$ cat src/rtl/register_serial_reader_if.sv
// ============================================================================
//  Module   : register_serial_reader_if
//  Purpose  : Request, capture and serial-stream signals that connect a
//             register serial reader to its requester and serial consumer.
//  Signals  : rd_req      requester -> reader  start a read (sampled in IDLE)
//             rd_data     requester -> reader  parallel register Q word
//             rd_ack      reader -> requester  one-cycle capture pulse
//             sout        reader -> consumer   current serial bit
//             sout_valid  reader -> consumer   sout holds a valid bit
//             sout_ready  consumer -> reader   consumer accepts sout
//             busy        reader -> all        transaction in progress
//             done        reader -> all        one-cycle end-of-word pulse
//  Modports : slave  - the reader itself
//             master - the requester/consumer side driving the reader
//  Revision : 1.0 - initial release
// ============================================================================
`default_nettype none

interface register_serial_reader_if #(
  parameter int WIDTH = 32
);
  logic             rd_req;
  logic [WIDTH-1:0] rd_data;
  logic             rd_ack;
  logic             sout;
  logic             sout_valid;
  logic             sout_ready;
  logic             busy;
  logic             done;

  modport slave (
    input  rd_req, rd_data, sout_ready,
    output rd_ack, sout, sout_valid, busy, done
  );

  modport master (
    output rd_req, rd_data, sout_ready,
    input  rd_ack, sout, sout_valid, busy, done
  );
endinterface

`default_nettype wire

$ cat src/rtl/register_serial_reader.sv
// ============================================================================
//  Module   : register_serial_reader
//  Purpose  : Captures a register's parallel Q word on request and streams it
//             out one bit per accepted valid/ready beat, with busy/done status.
//  Ports    : clk    in   system clock, rising-edge active
//             rst_n  in   synchronous active-low reset
//             bus    slave modport of register_serial_reader_if
//                    (rd_req/rd_data in, rd_ack out, sout/sout_valid out,
//                     sout_ready in, busy/done out)
//  Params   : WIDTH      captured word width (>= 2)
//             MSB_FIRST  1: bit WIDTH-1 leaves first, 0: bit 0 leaves first
//  Revision : 1.0 - initial release
// ============================================================================
`default_nettype none

module register_serial_reader #(
  parameter int WIDTH     = 32,
  parameter bit MSB_FIRST = 1'b1
) (
  input  wire logic               clk,
  input  wire logic               rst_n,
  register_serial_reader_if.slave bus
);

  localparam int CNT_W = $clog2(WIDTH + 1);
  localparam logic [CNT_W-1:0] c_CNT_ONE  = CNT_W'(1);
  localparam logic [CNT_W-1:0] c_CNT_FULL = CNT_W'(WIDTH);

  typedef enum logic [1:0] {
    S_IDLE  = 2'd0,
    S_SHIFT = 2'd1,
    S_DONE  = 2'd2
  } state_t;

  state_t           r_state;
  state_t           w_state_nxt;
  logic [WIDTH-1:0] r_shreg;
  logic [WIDTH-1:0] w_shreg_nxt;
  logic [CNT_W-1:0] r_count;
  logic [CNT_W-1:0] w_count_nxt;
  logic             r_ack;
  logic             w_ack_nxt;

  logic             w_out_bit;
  logic [WIDTH-1:0] w_shifted;
  logic             w_sout;
  logic             w_sout_valid;
  logic             w_busy;
  logic             w_done;

  // The output end of the shift register depends on bit order; the register
  // always shifts toward that end with zero fill.
  if (MSB_FIRST) begin : g_msb_first
    assign w_out_bit = r_shreg[WIDTH-1];
    assign w_shifted = {r_shreg[WIDTH-2:0], 1'b0};
  end else begin : g_lsb_first
    assign w_out_bit = r_shreg[0];
    assign w_shifted = {1'b0, r_shreg[WIDTH-1:1]};
  end

  // State and datapath registers
  always_ff @(posedge clk) begin
    if (!rst_n) begin
      r_state <= S_IDLE;
      r_shreg <= '0;
      r_count <= '0;
      r_ack   <= 1'b0;
    end else begin
      r_state <= w_state_nxt;
      r_shreg <= w_shreg_nxt;
      r_count <= w_count_nxt;
      r_ack   <= w_ack_nxt;
    end
  end

  // Next-state, datapath and output decode
  always_comb begin
    w_state_nxt  = r_state;
    w_shreg_nxt  = r_shreg;
    w_count_nxt  = r_count;
    w_ack_nxt    = 1'b0;
    w_sout       = 1'b0;
    w_sout_valid = 1'b0;
    w_busy       = 1'b0;
    w_done       = 1'b0;

    case (r_state)
      S_IDLE: begin
        if (bus.rd_req) begin
          w_shreg_nxt = bus.rd_data;
          w_count_nxt = c_CNT_FULL;
          w_state_nxt = S_SHIFT;
          // rd_ack is a registered pulse, so it appears in the cycle after
          // the capture edge, alongside the first valid bit.
          w_ack_nxt   = 1'b1;
        end
      end

      S_SHIFT: begin
        w_busy       = 1'b1;
        w_sout_valid = 1'b1;
        w_sout       = w_out_bit;
        if (bus.sout_ready) begin
          w_shreg_nxt = w_shifted;
          w_count_nxt = r_count - c_CNT_ONE;
          // Leaving on the last beat keeps the count from ever wrapping.
          if (r_count == c_CNT_ONE) begin
            w_state_nxt = S_DONE;
          end
        end
      end

      S_DONE: begin
        w_busy      = 1'b1;
        w_done      = 1'b1;
        w_state_nxt = S_IDLE;
      end

      default: begin
        w_state_nxt = S_IDLE;
      end
    endcase
  end

  assign bus.rd_ack     = r_ack;
  assign bus.sout       = w_sout;
  assign bus.sout_valid = w_sout_valid;
  assign bus.busy       = w_busy;
  assign bus.done       = w_done;

endmodule

`default_nettype wire

$ cat src/flat_wrapper.sv
// flat-port wrapper written by rule: the top's interface ports become plain ports
module register_serial_reader_flat 
#(
  parameter int WIDTH     = 32,
  parameter bit MSB_FIRST = 1'b1
)
  (clk, rst_n, bus_rd_req, bus_rd_data, bus_sout_ready, bus_rd_ack, bus_sout, bus_sout_valid, bus_busy, bus_done);
  register_serial_reader_if #(.WIDTH(WIDTH)) bus_i ();
  input  wire logic clk;
  input  wire logic rst_n;
  input wire logic [$bits(bus_i.rd_req)-1:0] bus_rd_req;
  input wire logic [$bits(bus_i.rd_data)-1:0] bus_rd_data;
  input wire logic [$bits(bus_i.sout_ready)-1:0] bus_sout_ready;
  output wire logic [$bits(bus_i.rd_ack)-1:0] bus_rd_ack;
  output wire logic [$bits(bus_i.sout)-1:0] bus_sout;
  output wire logic [$bits(bus_i.sout_valid)-1:0] bus_sout_valid;
  output wire logic [$bits(bus_i.busy)-1:0] bus_busy;
  output wire logic [$bits(bus_i.done)-1:0] bus_done;
  assign bus_i.rd_req = bus_rd_req;
  assign bus_i.rd_data = bus_rd_data;
  assign bus_i.sout_ready = bus_sout_ready;
  assign bus_rd_ack = bus_i.rd_ack;
  assign bus_sout = bus_i.sout;
  assign bus_sout_valid = bus_i.sout_valid;
  assign bus_busy = bus_i.busy;
  assign bus_done = bus_i.done;
  register_serial_reader #(.WIDTH(WIDTH), .MSB_FIRST(MSB_FIRST)) u_core (.clk(clk), .rst_n(rst_n), .bus(bus_i));
endmodule
$ cat config.mk
export PLATFORM = ihp-sg13g2
export DESIGN_NAME = register_serial_reader_flat
export DESIGN_NICKNAME = d
export VERILOG_FILES = /design/src/rtl/register_serial_reader_if.sv /design/src/rtl/register_serial_reader.sv /design/src/flat_wrapper.sv
export SDC_FILE = /design/constraint.sdc
export NUM_CORES = 1
export LEC_CHECK = 0
export ABC_AREA = 1
export BUFFER_PORTS_ARGS = -buffer_cell sg13g2_buf_1
export CAP_MARGIN = 15
export CORE_MARGIN = 20
export CORE_UTILIZATION = 50
export DETAILED_ROUTE_END_ITERATION = 10
export PLACE_DENSITY_LB_ADDON = 0.12
export REMOVE_ABC_BUFFERS = 1
export SETUP_SLACK_MARGIN = 0.05
export SLEW_MARGIN = 0
export SYNTH_ARGS = -nofsm -noshare
export SYNTH_HDL_FRONTEND = slang
export SYNTH_SLANG_ARGS = --single-unit
$ cat constraint.sdc
create_clock -name clk -period 0.85 [get_ports clk]
set_input_delay 0.2125 -clock clk [delete_from_list [all_inputs] [get_ports clk]]
set_output_delay 0.2125 -clock clk [all_outputs]
set_load 0.005 [all_outputs]
==> impl_metrics.ini, run 1 <==
[run_status]
status = finished, violations left
violations = setup timing

[drt]
drt_iter0_drc = 135
vias = 2134
dr.pass1.iters = 4
post_drt_wl_per_cell_um = 22.4
wl_mm = 8.82
vias_per_cell = 5.43
ant_nets = 0
drc = 0

[worst_setup_path]
start_kind = flip-flop
crit_family = buffers and inverters
rrSetupSlack_ps = -200
slowest_delay_ps = 210
arrival_ps = 1150
reg2reg_to = u_core.r_shreg[10]
startpoint = u_core.r_state[1]
rr_startpoint = u_core.r_state[1]
rr_worst_depth = 9
criticalPathCategory = flip-flop to flip-flop
crit_path_top_delay_cell = dfrbpq_2
crit_fanout = 8
crit_path_cell_trace = inv_4 -> buf_1 -> nand3_1 -> nand2_2 -> buf_2 -> buf_8 -> buf_16 -> o21ai_1 -> a21oi_1
crit_buf_inv = 5
required_ps = 950
critPathCaptureType = flip-flop

[global_routing]
use_metal4_pct = 0
grt_pass1_wl_mm = 11.5
track_usage_pct = 6.43
grt_pass1_vias = 1985
metal2_usage_pct = 16.9
top_usage_layer = Metal2
gr-total-overflow = 0
antenna_found_initial = 0
grt_max_degree = 9
metal3_usage_pct = 9.72

[power_and_ir_drop]
p_leak_uw = 0.135
powerDensity_nw_per_um2 = 837
total_power_uw = 5010
vdd_drop_max_v = 0.00652

[synthesis]
synth_xor_area_share_pct = 0.384
synth_area_um2 = 3780
avgSynthCellArea_um2 = 15.5
synth.top_cells.by_count = 70 x a21oi_1, 41 x dfrbpq_1, 33 x nor2b_1, 33 x o21ai_1, 15 x nand2_1
synth-seq-cells = 41
yosysMostFrequentCell = a21oi_1
synth-simple-area-share_pct = 15.5
synthMuxAreaShare_pct = 0
synth_top_area_cell = dfrbpq_1
yosys_warnings = 1
synth_comb_area_leader = compound AO/OA/AOI/OAI gates
synth.area.top_cells = dfrbpq_1 53%, a21oi_1 17%, nor2b_1 7.9%
synth_ff_type = dfrbpq_1
ys_seq_area_share_pct = 53.1
synth_top_area_share_pct = 53.1
synth_compound_area_share_pct = 25.3
ys_types = 20
synthCells = 244

[clocking]
cts_root_buffer = buf_4
cts.sinks = 41
clk_pin_slew_ps = 50
hold_buffers = 0
cts_tree = done
ctsLongestPathBuffers = 2
cts_buffers = 9
ctsHtreeMaxLevel = 3
worstSkewPairLatency_ps = 230

[sta]
tightestPinTransition_ps = 152
timing.final.crit_period_ps = 1050
slew_headroom_pct = 94.0
drv_slew = 0
setup_violations = 44
layout_setup_ws_ps = -197
clock_skew_ps = 6.52
rsz0062_at_grt = true
clock.fmax_ghz = 0.955
period_share_pct = 123
drv_fanout = 0
hold_viol_final = 0

[worst_hold_path]
hold_path_end = u_core.r_shreg[0]
hold_depth = 3
hp-class = primary input to flip-flop
min_from = bus_rd_data[0]

[floorplan]
ios = 41
start_util_pct = 52.7
die_w_um = 127
chipHeight_um = 127
nWellTaps = 0
std_cell_rows = 22
dieArea_um2 = 16100
core_area_um2 = 7190

[placement]
dpl.hpwl_mm = 5.18
dp.cells = 357
pre_cts_ws_ps = -283
gp_congestion = 0.484
portBuffers = 40

[layout]
syn2layout_area_growth_pct = 58.1
n_antenna_cell = 0
nets = 424
finalNonFillerCells = 393
post-route-util_pct = 83.3
n_fill_cell = 263
layout-drive-gt1-share_pct = 23.9

[run]
maxCapViolations = 0
[final cells by class]
| cell class | count | area, um2 | area share [%] |
|---|---|---|---|
| clock buffers | 9 | 131 | 2.18 |
| clock inverters | 7 | 38.1 | 0.637 |
| inverters | 10 | 85.3 | 1.43 |
| multi-input cells | 174 | 1690 | 28.3 |
| flip-flops and latches | 41 | 2010 | 33.6 |
| tie cells | 41 | 298 | 4.97 |
| repair buffers | 111 | 1730 | 28.8 |
[through the flow]
step                      setup TNS, ps  instance area (um2)  hold WS (ps)
after floorplan                  -26570                 3920           286
after global placement            -2390                 4820           301
after detailed placement          -4490                 4830           305
after CTS                         -4140                 5580           167
after global routing              -9120                 5980           140
final                             -5840                 5980           172
[worst max path at each step]
stage	slack, ps	endpoint	cells past startpoint
finish	-200	u_core.r_shreg[10]	9
global route	-280	u_core.r_shreg[31]	9
CTS	-170	bus_busy	6
detailed placement	-280	u_core.r_shreg[2]	8
global placement	-90	u_core.r_shreg[30]	7
floorplan	-720	u_core.r_state[0]	5
[what timing repair did]
item | in CTS | in global routing
endpoints found under the setup margin | 44 | 44
setup buffers | 19 | 9
gates resized for setup | 60 | 42
gates cloned | 0 | 0
pin swaps | 7 | 25
[per-layer routing]
layer   routed length [um]  part of all wire (%)
Metal3                3470                    39
Metal4                 264                   3.0
Metal5                   3                 0.034
Metal2                5080                    58
[power breakdown]
part / total, uW / switching (uW) / internal, uW
Combinational: 1180 / 479 / 703
Sequential: 2920 / 74.8 / 2850
Clock: 905 / 490 / 414
Total: 5010 / 1040 / 3960
[cell usage in the layout (no fill, tap or decap)]
master | synthesis | final
nor2b_2 | 0 | 5
nor2_1 | 9 | 8
nor2_2 | 1 | 2
dfrbpq_1 | 41 | 39
buf_8 | 0 | 21
nand2_2 | 3 | 10
a22oi_1 | 1 | 1
a21o_1 | 1 | 1
nand2b_1 | 2 | 1
nand4_1 | 2 | 2
buf_16 | 0 | 14
tiehi | 1 | 41
buf_4 | 1 | 13
buf_1 | 7 | 64
xnor2_1 | 1 | 1
inv_4 | 0 | 1
o21ai_1 | 33 | 33
buf_2 | 10 | 8
a21oi_2 | 0 | 15
nor2b_1 | 33 | 28
dfrbpq_2 | 0 | 2
inv_1 | 10 | 14
nand2_1 | 15 | 8
nor4_1 | 1 | 1
a21oi_1 | 70 | 55
inv_8 | 0 | 2
nand3_1 | 2 | 2
nand2b_2 | 0 | 1
[tightest hold or removal path, delay by kind of cell]
kind,cells,cell delay [ps]
AO/OA/AOI/OAI,1,70
buffers and inverters,1,50
AND/OR/NAND/NOR,1,40
[sequential cells by signal, indices dropped and copies added (netlist names)]
| register | cells |
|---|---|
| u_core.r_state | 2 |
| u_core.r_count | 6 |
| u_core.bus.rd_ack | 1 |
| u_core.r_shreg | 32 |
[cell families (layout without fill, tap and decap cells)]
kind of cell | Yosys count | after routing
compound gates | 105 | 105
simple gates | 68 | 68
flops | 41 | 41
buf+inv | 28 | 137
other cells | 1 | 41
xor+xnor | 1 | 1
Power figures use the tool's default switching activity.
==> run 2: changes to the inputs <==
clock period = 0.87 ns   (was 0.85 ns; I/O delays follow)
==> impl_metrics.ini, run 2 (synthesized netlist as in run 1, its figures left out) <==
[run_status]
status = finished, violations left
violations = setup timing

[power_and_ir_drop]
powerDensity_nw_per_um2 = 832
vdd_drop_max_v = 0.00731
p_leak_uw = 0.145
total_power_uw = 4660

[sta]
layout_setup_ws_ps = -148
clock_skew_ps = 2.73
rsz0062_at_grt = true
hold_ws_ps = 180
setup_violations = 42
drv_fanout = 0
hold_viol_final = 0
period_share_pct = 117
timing.final.crit_period_ps = 1020
clock.fmax_ghz = 0.982
tightestPinTransition_ps = 134
drv_slew = 0
slew_headroom_pct = 94.6

[global_routing]
track_usage_pct = 6.45
gr-total-overflow = 0
grt_max_degree = 9
grt_pass1_wl_mm = 11.6
grt_pass1_vias = 1973
antenna_found_initial = 0

[clocking]
ctsHtreeMaxLevel = 3
hold_buffers = 0
cts_buffers = 9
cts.sinks = 41
cts_tree = done
clk_pin_slew_ps = 40
worstSkewPairLatency_ps = 230
cts_root_buffer = buf_4
ctsLongestPathBuffers = 2

[worst_setup_path]
critPathCaptureType = output pin
start_kind = flip-flop
criticalPathCategory = flip-flop to output pin
required_ps = 650
arrival_ps = 800
crit_fanout = 3
rrSetupSlack_ps = -140

[drt]
vias = 1987
vias_per_cell = 5.17
metal4WireLength_um = 140
post_drt_wl_per_cell_um = 19.1
dr.pass1.iters = 4
metal3_length_mm = 3.00
drc = 0
drt_iter0_drc = 84
ant_nets = 0
wl_mm = 7.34
wl_metal2_mm = 4.20

[worst_hold_path]
hp-class = primary input to flip-flop

[placement]
portBuffers = 40
pre_cts_ws_ps = -96.9
dpl.hpwl_mm = 5.40
gp_congestion = 0.485

[layout]
syn2layout_area_growth_pct = 47.9
most-common-layout-cells = 66 x a21oi_1, 62 x buf_1, 41 x tiehi
nets = 415
n_antenna_cell = 0
ff_latch_area_um2 = 2010
reg.largest.list = u_core.r_shreg: 32 flops, u_core.r_count: 6 flops, u_core.r_state: 2 flops
layout-drive-gt1-share_pct = 19.3
largest_register = u_core.r_shreg
largest_reg_flops = 32
n_fill_cell = 306
multi_input_area_um2 = 1630
final_common_cell = a21oi_1

[floorplan]
core_area_um2 = 7190
dieArea_um2 = 16100
ios = 41
start_util_pct = 52.7
std_cell_rows = 22
chipHeight_um = 127
nWellTaps = 0
die_w_um = 127

[run]
maxCapViolations = 0
## run 2: cell types whose count changed in the layout (fill, tap and decap cells not counted), sizes merged
cell,change
buf,-9
## run 2: report_power, final
part | total [uW] | internal (uW) | switching [uW]
registers | 2850 | 2780 | 66.0
logic | 957 | 558 | 399
clock network | 849 | 404 | 444
## run 2: timing repair
| action | 4_1_cts | 5_1_grt |
|---|---|---|
| endpoints found under the setup margin | 44 | 44 |
| pin swaps | 5 | 0 |
| resized for setup | 55 | 4 |
| setup buffers | 10 | 5 |
| endpoints found under the hold margin | 0 | 0 |
## run 2: worst paths after layout
| kind | cells after the start | start | end |
|---|---|---|---|
| hold / removal | 3 | bus_rd_data[0] | u_core.r_shreg[0] |
| setup / recovery | 6 | u_core.r_state[1] | bus_busy |
| setup reg to reg | 7 | u_core.r_state[0] | u_core.r_shreg[31] |
| hold reg to reg | 2 | u_core.r_shreg[0] | u_core.r_shreg[0] |
## run 2: metal layers
metal	vias up	share of wire, %	global-route usage (%)
Metal5	-	0	0
Metal4	0	1.9	0
Metal3	33	41	9.18
Metal1	1102	-	-
Metal2	852	57	17.7
## run 2: area by class of cell
cell class,count,share of cell area (%)
Clock buffer,9,2.33
Tie cell,41,5.32
Timing Repair Buffer,102,25.3
Sequential cell,41,35.9
Clock inverter,7,0.681
Multi-Input combinational cell,174,29.0
Inverter,10,1.39
## run 2: metrics by stage
stage          std cells  utilization (%)  area [um2]  TNS [ps]
6_report             384             77.9        5600     -3930
5_1_grt              384             77.9        5600     -6640
4_1_cts              379             76.9        5530     -2340
3_5_place_dp         354             68.3        4910     -1770
3_3_place_gp         354             68.3        4910     -1450
2_1_floorplan        266                -        3920    -25730
## run 2: critical path, stage by stage, from the launching register on
cell      delay [ps]
dfrbpq_2         200
inv_4             30
nand2_2           70
buf_8             90
buf_8             70
nand2b_1          30
buf_2             70
